===== src/rtl/scale_arbiter.sv =====
// -----------------------------------------------------------------------------
// scale_arbiter
//
// Shares one pipelined scale unit between N_REQ requesters (attention heads).
// Requesters are granted round-robin. Once a requester starts a multi-beat row,
// it keeps the grant until its last beat. Every accepted beat is forwarded to
// the scale unit one cycle later. A tag {requester index, last} is queued for
// each beat, so every scale result can be routed back to the requester that
// sent it.
//
// Ports
//   clk              sole clock, rising edge
//   rst              synchronous active-high reset
//   req_valid[N]     per-requester beat valid
//   req_bar[N*W]     per-requester beat data, requester i at [i*W +: W]
//   req_last[N]      last beat of the requester's row
//   req_ready[N]     per-requester beat accept (combinational, at most one hot)
//   scale_in_bar     registered beat data to the scale unit
//   scale_in_valid   registered beat valid to the scale unit
//   scale_out_bar    scale unit result
//   scale_out_valid  scale unit result valid (pops one tag)
//   rsp_valid[N]     one-hot result valid to the owning requester
//   rsp_bar          result data, shared by all requesters
//   rsp_last         result is the last beat of its row
//   busy             row lock held or beats in flight
//   err_orphan       sticky: a result arrived while no tag was queued
//
// Handshake: a beat moves on a rising edge where req_valid[i] and req_ready[i]
// are both 1. req_ready never depends on anything but req_valid and registered
// state. Results carry no backpressure; requesters must always take rsp_valid.
// -----------------------------------------------------------------------------
module scale_arbiter #(
  parameter int N_REQ     = 4,
  parameter int DATA_W    = 64,
  parameter int TAG_DEPTH = 8
) (
  input  logic                    clk,
  input  logic                    rst,
  input  logic [N_REQ-1:0]        req_valid,
  input  logic [N_REQ*DATA_W-1:0] req_bar,
  input  logic [N_REQ-1:0]        req_last,
  output logic [N_REQ-1:0]        req_ready,
  output logic [DATA_W-1:0]       scale_in_bar,
  output logic                    scale_in_valid,
  input  logic [DATA_W-1:0]       scale_out_bar,
  input  logic                    scale_out_valid,
  output logic [N_REQ-1:0]        rsp_valid,
  output logic [DATA_W-1:0]       rsp_bar,
  output logic                    rsp_last,
  output logic                    busy,
  output logic                    err_orphan
);

  localparam int IDX_W = (N_REQ > 1) ? $clog2(N_REQ) : 1;
  localparam int PTR_W = (TAG_DEPTH > 1) ? $clog2(TAG_DEPTH) : 1;
  localparam int CNT_W = $clog2(TAG_DEPTH + 1);
  localparam int TAG_W = IDX_W + 1;

  typedef enum logic [0:0] {
    IDLE = 1'b0,
    LOCK = 1'b1
  } state_t;

  state_t             state, state_next;
  logic [IDX_W-1:0]   owner, owner_next;
  logic [IDX_W-1:0]   rr_ptr, rr_next;

  // Tag FIFO: each entry is {requester index, last}.
  logic [TAG_W-1:0]   tag_mem [TAG_DEPTH];
  logic [PTR_W-1:0]   wr_ptr, rd_ptr;
  logic [CNT_W-1:0]   count;
  logic               tag_full;
  logic               tag_empty;

  logic               grant_found;
  logic [IDX_W-1:0]   grant_idx;
  logic [IDX_W-1:0]   sel_idx;
  logic [DATA_W-1:0]  sel_bar;
  logic               sel_last;
  logic               xfer;
  logic               push;
  logic               pop;
  logic [TAG_W-1:0]   rd_tag;

  assign tag_full  = (count == CNT_W'(TAG_DEPTH));
  assign tag_empty = (count == '0);

  // Round-robin search: first valid requester after rr_ptr, wrapping.
  always_comb begin
    grant_found = 1'b0;
    grant_idx   = '0;
    for (int k = 1; k <= N_REQ; k++) begin
      if (!grant_found && req_valid[(int'(rr_ptr) + k) % N_REQ]) begin
        grant_found = 1'b1;
        grant_idx   = IDX_W'((int'(rr_ptr) + k) % N_REQ);
      end
    end
  end

  // While locked, the owner is the only candidate regardless of the search.
  assign sel_idx  = (state == LOCK) ? owner : grant_idx;
  assign sel_bar  = req_bar[int'(sel_idx)*DATA_W +: DATA_W];
  assign sel_last = req_last[sel_idx];
  assign xfer     = |(req_valid & req_ready);
  assign push     = xfer;
  assign pop      = scale_out_valid && !tag_empty;
  assign rd_tag   = tag_mem[rd_ptr];

  // FSM state register.
  always_ff @(posedge clk) begin
    if (rst) begin
      state  <= IDLE;
      owner  <= '0;
      rr_ptr <= IDX_W'(N_REQ - 1);
    end else begin
      state  <= state_next;
      owner  <= owner_next;
      rr_ptr <= rr_next;
    end
  end

  // FSM next state and grant outputs.
  always_comb begin
    state_next = state;
    owner_next = owner;
    rr_next    = rr_ptr;
    req_ready  = '0;

    // A full tag FIFO stalls everyone; reset holds everyone off as well.
    if (!rst && !tag_full) begin
      if (state == LOCK) begin
        req_ready[owner] = req_valid[owner];
      end else if (grant_found) begin
        req_ready[grant_idx] = 1'b1;
      end
    end

    if (xfer) begin
      case (state)
        IDLE: begin
          if (sel_last) begin
            rr_next = sel_idx;
          end else begin
            state_next = LOCK;
            owner_next = sel_idx;
          end
        end
        LOCK: begin
          if (sel_last) begin
            state_next = IDLE;
            rr_next    = owner;
          end
        end
        default: state_next = IDLE;
      endcase
    end
  end

  // Tag storage needs no reset; the pointers and count define its contents.
  always_ff @(posedge clk) begin
    if (push) begin
      tag_mem[wr_ptr] <= {sel_idx, sel_last};
    end
  end

  always_ff @(posedge clk) begin
    if (rst) begin
      wr_ptr <= '0;
      rd_ptr <= '0;
      count  <= '0;
    end else begin
      if (push) begin
        wr_ptr <= (wr_ptr == PTR_W'(TAG_DEPTH - 1)) ? '0 : wr_ptr + 1'b1;
      end
      if (pop) begin
        rd_ptr <= (rd_ptr == PTR_W'(TAG_DEPTH - 1)) ? '0 : rd_ptr + 1'b1;
      end
      case ({push, pop})
        2'b10:   count <= count + 1'b1;
        2'b01:   count <= count - 1'b1;
        default: count <= count;
      endcase
    end
  end

  // Registered datapath toward the scale unit and back to the requesters.
  always_ff @(posedge clk) begin
    if (rst) begin
      scale_in_valid <= 1'b0;
      scale_in_bar   <= '0;
      rsp_valid      <= '0;
      rsp_bar        <= '0;
      rsp_last       <= 1'b0;
      err_orphan     <= 1'b0;
    end else begin
      scale_in_valid <= xfer;
      if (xfer) begin
        scale_in_bar <= sel_bar;
      end
      if (pop) begin
        rsp_valid <= N_REQ'(1) << rd_tag[TAG_W-1:1];
        rsp_bar   <= scale_out_bar;
        rsp_last  <= rd_tag[0];
      end else begin
        rsp_valid <= '0;
        rsp_last  <= 1'b0;
      end
      if (scale_out_valid && tag_empty) begin
        err_orphan <= 1'b1;
      end
    end
  end

  assign busy = (state == LOCK) || !tag_empty;

endmodule


===== config.mk =====
export PLATFORM = asap7
export DESIGN_NAME = scale_arbiter
export DESIGN_NICKNAME = d
export VERILOG_FILES = /design/src/rtl/scale_arbiter.sv
export SDC_FILE = /design/constraint.sdc
export NUM_CORES = 1
export LEC_CHECK = 0
export BUFFER_PORTS_ARGS = -buffer_cell BUFx2_ASAP7_75t_R
export CAP_MARGIN = 20
export CORE_MARGIN = 2
export CORE_UTILIZATION = 30
export CORNER = BC
export CTS_BUF_LIST = BUFx8_ASAP7_75t_R
export DETAILED_ROUTE_END_ITERATION = 8
export GPL_TIMING_DRIVEN = 0
export PLACE_DENSITY = 0.55
export SLEW_MARGIN = 10
export SYNTH_ARGS = -nofsm -noshare
export SYNTH_HDL_FRONTEND = slang
export SYNTH_SLANG_ARGS = --single-unit
export TNS_END_PERCENT = 20

===== constraint.sdc =====
# times in ps, capacitances in fF
create_clock -name clk -period 580 [get_ports clk]
set_input_delay 29 -clock clk [delete_from_list [all_inputs] [get_ports clk]]
set_output_delay 29 -clock clk [all_outputs]
set_load 5 [all_outputs]

==> flow_summary_export.csv, run 1 <==
group,metric,value,unit
finish,area_delta_synth_final,29.4,%
detailed_routing,antenna_left,0,
synthesis,yosys.area.top_type,"DFFHQNx1",
pwr,power.share.switching,42.5,%
global_routing,track_usage,9.49,%
synthesis,ys_types,36,
place,finalWeightedCongestion,0.589,
floorplan,ios,471,
synthesis,synth_most_common_cell,"AND2x2",
worst_setup_path,r2r-end,"scale_in_bar[13]$_SDFFE_PP0P_",
pwr,switching_power,1.52,mW
finish,num_antenna_cells,0,
detailed_routing,detailedRoute.firstPassIterationCount,4,
worst_hold_path,whs_path_depth,3,
cts,cts_max_level,4,
place,place_inst,1944,
sta,final-setup-viol-count,0,
pwr,vdd_ir_drop_max,3.89,mV
pwr,p_leak,130,nW
detailed_routing,drc_errors,0,
floorplan,initial_utilization,30.5,%
cts,clock_path_buffers,2,
synthesis,yosysTopAreaCellShare,34.2,%
floorplan,die_area,698,sq um
synthesis,synth_nets,1641,
sta,skew,4.16,ps
sta,final.setup.tns,0,ps
sta,fmax,3260,MHz
detailed_routing,wl_m3,2.34,mm
detailed_routing,routed_wl,5.76,mm
sta,rsz0062_at_grt,"false",
synthesis,async_flop_share,0,%
global_routing,grt_max_degree,18,
synthesis,synth_ff_type,"DFFHQNx1",
synthesis,syn_inst,1310,
synthesis,ys_seq_area_share,34.2,%
synthesis,synth_commonest_cells,"212 x AND2x2, 177 x DFFHQNx1, 169 x INVx1",
cts,cts_made_buffers,17,
place,numPortBuffers,470,
pwr,seqPwrFrac,24.3,%
worst_hold_path,hp-class,"input pin to register",
cts,path_clk_slew,16,ps
cts,cts_resized,0,
cts,cts_tree,"built",
detailed_routing,drt_iter0_markers,329,
finish,final_cell_count_no_fill,1975,
synthesis,syn_area_per_cell,0.115,sq um
global_routing,grt_pass1_wl,8.05,mm
detailed_routing,avgRoutedWirePerCell,2.92,um
place,dp_hpwl,4.80,mm
worst_hold_path,min_to,"err_orphan$_SDFFE_PP0P_",
worst_setup_path,cp-end-kind,"register",
worst_hold_path,min-delay-start,"scale_out_valid",
global_routing,grt_overflow,0,
cts,clk_latency,51,ps
sta,layout_min_cycle_time,307,ps
synthesis,yosys_warnings,1,
finish,nets,2130,
cts,postCtsSetupRepairBufs,0,
worst_setup_path,cp.required,623,ps
sta,worst_pin_slew,62.9,ps
global_routing,grt_pass1_vias,12800,
worst_setup_path,crit_fanout,10,
worst_setup_path,crit_start,"rr_ptr[1]$_SDFFE_PP1P_",
worst_setup_path,worstPathArrival,350,ps
detailed_routing,wl_m4,710,um
pwr,p_total,3.57,mW
floorplan,fp.dieW,26.4,um
cts,root_buffer,"BUFx8",
sta,fin_crit_sh,52.9,%
pwr,p_int,2.05,mW
flow_run,cap_violations,0,
worst_setup_path,setup.worst_path.class,"register to register",
cts,cts.sinks,177,
detailed_routing,viasPerCell,7.11,
worst_setup_path,cp-start-kind,"register",
floorplan,fp.dieH,26.4,um
status,status,"complete, no violations",
pwr,p_comb_share,65.8,%
worst_setup_path,reg2reg_from,"rr_ptr[1]$_SDFFE_PP1P_",
sta,relSlewSlack,80.3,%
detailed_routing,num_vias,14000,
floorplan,rows,82,
pwr,power_density,18300,nW/um^2
finish,drive_gt1_share,59.1,%
synthesis,synth_seq_cells,177,
sta,drv_slew,0,
floorplan,core,495,sq um
detailed_routing,wl_m2,2.11,mm
finish,utilization,39.4,%
worst_setup_path,reg2reg_setup_slack,273,ps
sta,hold_violations,0,
synthesis,synth_area_leaders,"DFFHQNx1 34%, AND2x2 12%, OA211x2 11%",
pwr,clockPowerShare,9.9,%
cts,holdBufCountCts,0,
synthesis,synthesis.area,151,sq um
worst_setup_path,r2r_cells,11,
cell type report:
class / instances / area (sq um)
buffer: 118 / 9.20
clock buffer: 17 / 2.97
clock inverter: 14 / 2.33
fill: 2637 / 300
inverter: 171 / 7.55
multi-input combinational: 844 / 82.5
sequential: 177 / 51.6
tap: 164 / 4.78
timing repair buffer: 470 / 34.3
cells in the final DEF, fill, tap and decap left out, drive strengths merged, types with 10 or more instances in the layout:
master / instances
AND2: 213
AND3: 74
AND4: 11
AO21: 80
AOI21: 17
BUF: 605
DFFHQN: 177
INV: 181
NAND2: 16
OA21: 74
OA211: 144
OAI21: 11
OR3: 144
OR4: 10
through the flow:
stage / cell area (sq um) / hold WS (ps) / setup slack, ps
2_1_floorplan: 151 / 33.7 / 317
3_3_place_gp: 190 / 34.8 / 272
3_5_place_dp: 190 / 34.9 / 272
4_1_cts: 195 / 3.09 / 274
5_1_grt: 195 / 3.46 / 264
6_report: 195 / 6.19 / 273
metal layers:
layer	part of all wire, %	global-route usage, %	up-vias
M7	0	0	-
M6	0	0	0
M5	10	5.81	0
M4	12	5.49	371
M3	41	16.4	1019
M2	37	19.5	7220
M1	-	-	5434
power by group through the flow:
stage | registers (mW) | logic, mW | clock network, mW
2_1_floorplan | 0.880 | 1.88 | 0
3_3_place_gp | 0.887 | 2.36 | 0
3_5_place_dp | 0.887 | 2.36 | 0
4_1_cts | 0.869 | 2.37 | 0.360
5_1_grt | 0.876 | 2.45 | 0.373
6_report | 0.868 | 2.35 | 0.353
registers in the layout, summed over array words and instances, names as in the netlist, named ones only:
signal,flops
count,4
owner,2
wr_ptr,3
err_orphan,1
rd_ptr,3
scale_in_valid,1
rsp_valid,4
scale_in_bar,64
state,1
tag_mem,24
rr_ptr,2
rsp_bar,64
rsp_last,1
how the worst max path moves through the flow:
stage | end | slack, ps | cells after the start
floorplan | tag_mem[3][2]$_DFFE_PP_ | 317 | 10
global placement | scale_in_bar[15]$_SDFFE_PP0P_ | 272 | 11
detailed placement | scale_in_bar[15]$_SDFFE_PP0P_ | 272 | 11
CTS | scale_in_bar[15]$_SDFFE_PP0P_ | 274 | 11
global route | scale_in_bar[13]$_SDFFE_PP0P_ | 264 | 11
finish | scale_in_bar[13]$_SDFFE_PP0P_ | 273 | 11
kinds of logic (layout without fill, tap and decap cells):
logic type	Yosys count	after routing	synth area share (%)
compound gates	339	339	24.5
flops	177	177	34.2
xor+xnor	6	6	0.638
simple gates	499	499	29.6
buf+inv	289	790	11.1
worst max-delay path: stages, from the launching register on:
cell,delay (ps)
DFFHQNx1,40
BUFx6f,17
INVx3,6
AO221x1,25
AOI21x1,21
AO21x1,39
BUFx2,32
BUFx3,24
BUFx2,27
AO21x1,22
OA211x2,21
OA21x2,15
Note: power is estimated with default switching activity, not from simulation.
==> inputs of run 2 (changes only) <==
ABC_AREA = 1   (was default)
PLACE_DENSITY = 0.57   (was 0.55)
clock period = 280 ps   (was 580 ps; I/O delays follow)
==> flow_summary_export.csv, run 2 <==
group,metric,value,unit
status,status,"complete, but fails checks",
status,violations,"setup timing",
synthesis,synth_ff_type,"DFFHQNx1",
detailed_routing,detailedRoute.firstPassIterationCount,4,
synthesis,yosys_warnings,1,
place,place_area,190,sq um
sta,relSlewSlack,85.9,%
cts,cts_max_level,4,
cts,clk_latency,50,ps
sta,skew,3.75,ps
sta,rsz0062_at_grt,"true",
detailed_routing,antenna_left,0,
synthesis,synth_seq_cells,177,
worst_setup_path,crit_chain,"BUFx4 -> NOR2x1 -> OAI21x1 -> NAND2x1 -> NOR2x1 -> NOR2x1 -> OAI21x1 -> BUFx3 -> OAI21x1 -> OAI21x1 -> NAND2x2 -> BUFx6f -> BUFx6f -> OA21x2 -> OA21x2",
finish,final_common_cell,"BUFx2",
global_routing,track_usage,9.39,%
floorplan,rows,82,
detailed_routing,drc_errors,0,
synthesis,ys_seq_area_share,34.5,%
sta,final-setup-viol-count,105,
cts,path_clk_slew,16,ps
synthesis,synthesis.area,150,sq um
floorplan,core,493,sq um
floorplan,initial_utilization,30.4,%
finish,area_delta_synth_final,41.1,%
worst_hold_path,min-delay-start,"scale_out_bar[35]",
detailed_routing,viasPerCell,6.45,
cts,clock_path_buffers,2,
synthesis,async_flop_share,0,%
worst_setup_path,r2r-end,"scale_in_bar[53]$_SDFFE_PP0P_",
sta,setup_ws,-40.8,ps
sta,drv_slew,0,
synthesis,syn_inst,1268,
sta,layout_min_cycle_time,321,ps
detailed_routing,avgRoutedWirePerCell,2.64,um
floorplan,ios,471,
global_routing,grt_pass1_wl,8.04,mm
global_routing,grt_max_degree,17,
worst_setup_path,cp_common_cell,"OAI21x1",
cts,cts_made_buffers,17,
sta,fin_crit_sh,115,%
worst_setup_path,reg2reg_setup_slack,-41,ps
detailed_routing,routed_wl,5.61,mm
worst_setup_path,setup.worst_path.class,"register to register",
synthesis,synth_nets,1599,
cts,root_buffer,"BUFx8",
worst_setup_path,reg2reg_from,"rr_ptr[0]$_SDFFE_PP1P_",
worst_setup_path,r2r_cells,15,
finish,drive_gt1_share,66.1,%
place,finalWeightedCongestion,0.591,
global_routing,grt_pass1_vias,13100,
worst_hold_path,min_to,"rsp_bar[35]$_SDFFE_PP0P_",
synthesis,synth_area_leaders,"DFFHQNx1 34%, OA21x2 22%, AO21x1 7.4%",
worst_setup_path,cp.required,321,ps
finish,num_antenna_cells,0,
worst_setup_path,critPathBufInv,4,
cts,cts.sinks,177,
synthesis,syn_area_per_cell,0.118,sq um
synthesis,synth_commonest_cells,"330 x OA21x2, 177 x DFFHQNx1, 173 x INVx1",
sta,fmax,3120,MHz
worst_setup_path,worstPathArrival,362,ps
worst_setup_path,cp_top_family,"buffers and inverters",
detailed_routing,drt_iter0_markers,127,
worst_setup_path,cp-end-kind,"register",
detailed_routing,wl_m2,2.03,mm
worst_hold_path,whs_path_depth,4,
detailed_routing,wl_m4,979,um
finish,fin_area,211,sq um
floorplan,fp.dieW,26.3,um
detailed_routing,wl_m3,2.25,mm
floorplan,fp.dieH,26.3,um
cts,cts_tree,"built",
worst_setup_path,cp-start-kind,"register",
finish,num-fill-cells,2612,
finish,final_cell_mix,"684 x BUFx2, 330 x OA21x2, 176 x DFFHQNx1",
worst_hold_path,hp-class,"input pin to register",
finish,top_regs,"rsp_bar (64), scale_in_bar (64), tag_mem (24)",
global_routing,grt_overflow,0,
place,dp_hpwl,4.55,mm
synthesis,yosys.area.top_type,"DFFHQNx1",
worst_setup_path,cp_slowest_cell,"DFFHQNx2",
floorplan,die_area,694,sq um
sta,worst_pin_slew,45.0,ps
place,numPortBuffers,469,
synthesis,yosysTopAreaCellShare,34.5,%
finish,nets,2281,
worst_setup_path,crit_fanout,10,
detailed_routing,num_vias,13700,
flow_run,cap_violations,0,
synthesis,ys_types,32,
sta,hold_violations,0,
synthesis,synth_most_common_cell,"OA21x2",
worst_setup_path,slowest_delay,57,ps
==> run 2: timing repair <==
| action | CTS | global route |
|---|---|---|
| resized for setup | 51 | 22 |
| endpoints found under the hold margin | 74 | 13 |
| pin swaps | 32 | 13 |
| setup buffers | 16 | 5 |
| hold buffers | 156 | 13 |
| endpoints found under the setup margin | 105 | 105 |
| gates cloned | 4 | 1 |
==> run 2: routing by layer <==
metal  vias to the layer above  part of all wire (%)  track usage (%)
M1                        5557                     -                -
M2                        7017                    36             18.7
M3                         929                    40             16.3
M4                         208                    17             7.96
M5                           2                   6.2             3.74
M6                           0                     0                0
M7                           -                     0                0
==> run 2: kinds of logic (layout without fill, tap and decap cells) <==
kind of cell	after synthesis	count (layout)	synth area share [%]
buffers and inverters	273	967	10.1
flip-flops	177	177	34.5
adder cells (fa/ha/maj)	1	1	0.0876
AND/OR/NAND/NOR	250	250	16.0
XOR/XNOR	7	7	0.759
AO/OA/AOI/OAI	560	560	38.6
==> run 2: how the worst max path moves through the flow <==
| stage | from | to | slack [ps] | depth (start not counted) |
|---|---|---|---|---|
| floorplan | rr_ptr[0]$_SDFFE_PP1P_ | wr_ptr[2]$_SDFFE_PP0P_ | -29 | 17 |
| global placement | rr_ptr[0]$_SDFFE_PP1P_ | wr_ptr[2]$_SDFFE_PP0P_ | -54 | 17 |
| detailed placement | rr_ptr[0]$_SDFFE_PP1P_ | wr_ptr[2]$_SDFFE_PP0P_ | -55 | 17 |
| CTS | rr_ptr[0]$_SDFFE_PP1P_ | count[1]$_SDFFE_PP0P_ | -41 | 15 |
| global route | rr_ptr[0]$_SDFFE_PP1P_ | scale_in_bar[43]$_SDFFE_PP0P_ | -51 | 16 |
| finish | rr_ptr[0]$_SDFFE_PP1P_ | scale_in_bar[53]$_SDFFE_PP0P_ | -41 | 15 |
==> run 2: tightest hold or removal path, stage by stage <==
cell	delay, ps
BUFx2	11
BUFx2	13
BUFx2	13
OA21x2	16
==> run 2: through the flow <==
stage | setup TNS [ps] | std cells | setup WS (ps) | utilization, % | hold WS [ps]
2_1_floorplan | -1770 | 1268 | -29.3 | - | 19.6
3_3_place_gp | -4509 | 1901 | -53.8 | 38.5 | 31.2
3_5_place_dp | -4621 | 1901 | -55.5 | 38.5 | 31.2
4_1_cts | -3444 | 2107 | -41.2 | 42.4 | 0.0419
5_1_grt | -4683 | 2126 | -51.4 | 42.9 | 0.175
6_report | -3492 | 2126 | -40.8 | 42.9 | 2.07
==> run 2: final cells by class <==
| type | count | area (sq um) | area share (%) |
|---|---|---|---|
| Timing Repair Buffer | 664 | 49.3 | 23.3 |
| Sequential cell | 177 | 51.6 | 24.4 |
| Inverter | 178 | 7.93 | 3.75 |
| Multi-Input combinational cell | 818 | 83.1 | 39.3 |
| Tap cell | 164 | 4.78 | 2.26 |
| Clock inverter | 11 | 1.41 | 0.669 |
| Buffer | 94 | 9.61 | 4.55 |
| Clock buffer | 20 | 3.50 | 1.66 |
Power of run 2 is left out: the tool's default activity adds up to more than one toggle a clock period on the data nets, which glitch-free logic cannot reach.
==> inputs of run 3 (changes only) <==
ABC_AREA = default   (was 1)
GPL_ROUTABILITY_DRIVEN = 0   (was default)
==> flow_summary_export.csv, run 3 (synthesis gave the netlist of run 1 again) <==
group,metric,value,unit
status,status,"complete, no violations",
detailed_routing,antenna_left,0,
floorplan,core,495,sq um
pwr,vdd_ir_drop_max,8.04,mV
detailed_routing,wl_m2,2.08,mm
worst_setup_path,slowest_delay,40,ps
detailed_routing,viasPerCell,7.00,
worst_setup_path,setup.worst_path.class,"register to register",
sta,rsz0062_at_grt,"false",
sta,drv_slew,0,
place,numPortBuffers,470,
detailed_routing,detailedRoute.firstPassIterationCount,6,
finish,nets,2211,
floorplan,ios,471,
detailed_routing,wl_m3,2.40,mm
worst_setup_path,cp.required,328,ps
finish,num-fill-cells,2668,
pwr,power_density,37300,nW/um^2
sta,worst_pin_slew,49.3,ps
worst_setup_path,reg2reg_from,"rr_ptr[1]$_SDFFE_PP1P_",
worst_setup_path,cp_slowest_cell,"DFFHQNx1",
finish,top_regs,"rsp_bar (64), scale_in_bar (64), tag_mem (24)",
detailed_routing,routed_wl,5.76,mm
detailed_routing,avgRoutedWirePerCell,2.80,um
sta,final.setup.tns,0,ps
finish,area_delta_synth_final,33.7,%
worst_setup_path,cp-start-kind,"register",
global_routing,grt_pass1_vias,13200,
global_routing,track_usage,9.54,%
place,place_inst,1944,
sta,final-setup-viol-count,0,
global_routing,grt_max_degree,17,
worst_setup_path,critPathBufInv,4,
sta,relSlewSlack,84.6,%
finish,drive_gt1_share,61.3,%
detailed_routing,drt_iter0_markers,296,
place,place_ws,-25.6,ps
worst_setup_path,crit_fanout,10,
detailed_routing,wl_m4,813,um
sta,setup_ws,5.17,ps
sta,layout_min_cycle_time,275,ps
worst_hold_path,hp-class,"input pin to register",
cts,root_buffer,"BUFx8",
detailed_routing,drc_errors,0,
global_routing,grt_overflow,0,
cts,cts_tree,"built",
sta,fmax,3640,MHz
cts,cts.sinks,177,
cts,cts_max_level,4,
sta,fin_crit_sh,98.2,%
worst_setup_path,worstPathArrival,323,ps
cts,path_clk_slew,16,ps
cts,clock_path_buffers,2,
finish,final_common_cell,"BUFx2",
worst_setup_path,crit_start,"rr_ptr[1]$_SDFFE_PP1P_",
floorplan,fp.dieW,26.4,um
worst_setup_path,crit_chain,"BUFx6f -> INVx3 -> AO221x1 -> AO21x1 -> XNOR2x2 -> AO211x2 -> AND2x4 -> INVx5 -> BUFx3 -> OA211x2 -> OA21x2",
floorplan,rows,82,
worst_setup_path,cp_top_family,"compound AO/OA/AOI/OAI gates",
floorplan,fp.dieH,26.4,um
sta,skew,3.42,ps
floorplan,initial_utilization,30.5,%
finish,final_cell_count_no_fill,2057,
global_routing,grt_pass1_wl,8.15,mm
finish,num_antenna_cells,0,
pwr,p_leak,135,nW
finish,final_cell_mix,"638 x BUFx2, 211 x AND2x2, 173 x DFFHQNx1",
floorplan,die_area,698,sq um
finish,utilization,40.8,%
cts,clk_latency,51,ps
sta,hold_violations,0,
detailed_routing,num_vias,14400,
cts,cts_made_buffers,17,
worst_setup_path,cp-end-kind,"register",
place,dp_hpwl,4.79,mm
flow_run,cap_violations,0,
worst_hold_path,min-delay-start,"scale_out_bar[20]",
-- run 3: cell count changes in the layout (fill, tap and decap cells not counted), moves of 10 or more --
cell     change
AO21x1      -47
BUFx2       -46
NOR2x1      -45
AND3x1      +63
OA211x2    +143
BUFx6f      -18
OR4x1       +10
AND2x2     +140
OA21x2     -256
BUFx4f      -12
OR3x1      +144
OR2x2       -58
AO22x1      -64
-- run 3: worst register-to-register path: cells and delay by family (launching register included) --
kind	cells	stage delay [ps]
compound gates	5	127
buf+inv	4	60
flops	1	40
xor+xnor	1	24
simple gates	1	23
-- run 3: layout make-up --
class	count	area (sq um)	share of cell area, %
inverters	171	7.57	3.75
flip-flops and latches	177	51.7	25.6
well taps	164	4.78	2.37
multi-input cells	844	82.7	41.0
repair buffers	551	40.4	20.0
plain buffers	118	9.33	4.62
clock buffers	19	3.32	1.65
clock inverters	13	2.08	1.03
-- run 3: repair_timing --
| action | 4_1_cts | 5_1_grt |
|---|---|---|
| endpoints found under the setup margin | 84 | 75 |
| setup buffers | 9 | 6 |
| cloned | 0 | 0 |
| hold endpoints to repair | 70 | 0 |
| hold buffers | 66 | 0 |
| resized for setup | 9 | 10 |
| pin swaps | 2 | 2 |
-- run 3: metrics by stage --
stage / power, mW / area [sq um] / hold slack [ps]
floorplan: 5.71 / 151 / 29.4
global placement: 6.72 / 190 / 34.9
detailed placement: 6.73 / 190 / 35.1
CTS: 7.52 / 201 / 3.58
global route: 7.78 / 202 / 4.71
finish: 7.52 / 202 / 7.93
-- run 3: worst paths after layout --
| kind | cells past startpoint | slack [ps] | endpoint |
|---|---|---|---|
| worst max-delay path | 11 | 5 | scale_in_bar[8]$_SDFFE_PP0P_ |
| worst max register to register | 11 | 5 | scale_in_bar[8]$_SDFFE_PP0P_ |
| worst min register to register | 1 | 35 | tag_mem[6][0]$_DFFE_PP_ |
| worst min-delay path | 4 | 8 | rsp_bar[20]$_SDFFE_PP0P_ |
-- run 3: metal layers --
layer / part of all wire (%) / vias up / GRT usage, %
M6: 0 / 0 / 0
M2: 36 / 7358 / 19.7
M7: 0 / - / 0
M4: 14 / 336 / 5.95
M5: 8.1 / 4 / 4.47
M1: - / 5597 / -
M3: 42 / 1104 / 17.1
-- run 3: where the power goes --
part | leakage, nW | switching (mW) | internal (mW) | total, mW
Clock | 3.85 | 0.394 | 0.340 | 0.734
Sequential | 28.4 | 0.142 | 1.65 | 1.80
Combinational | 103 | 2.62 | 2.37 | 4.99
Total | 135 | 3.16 | 4.37 | 7.52
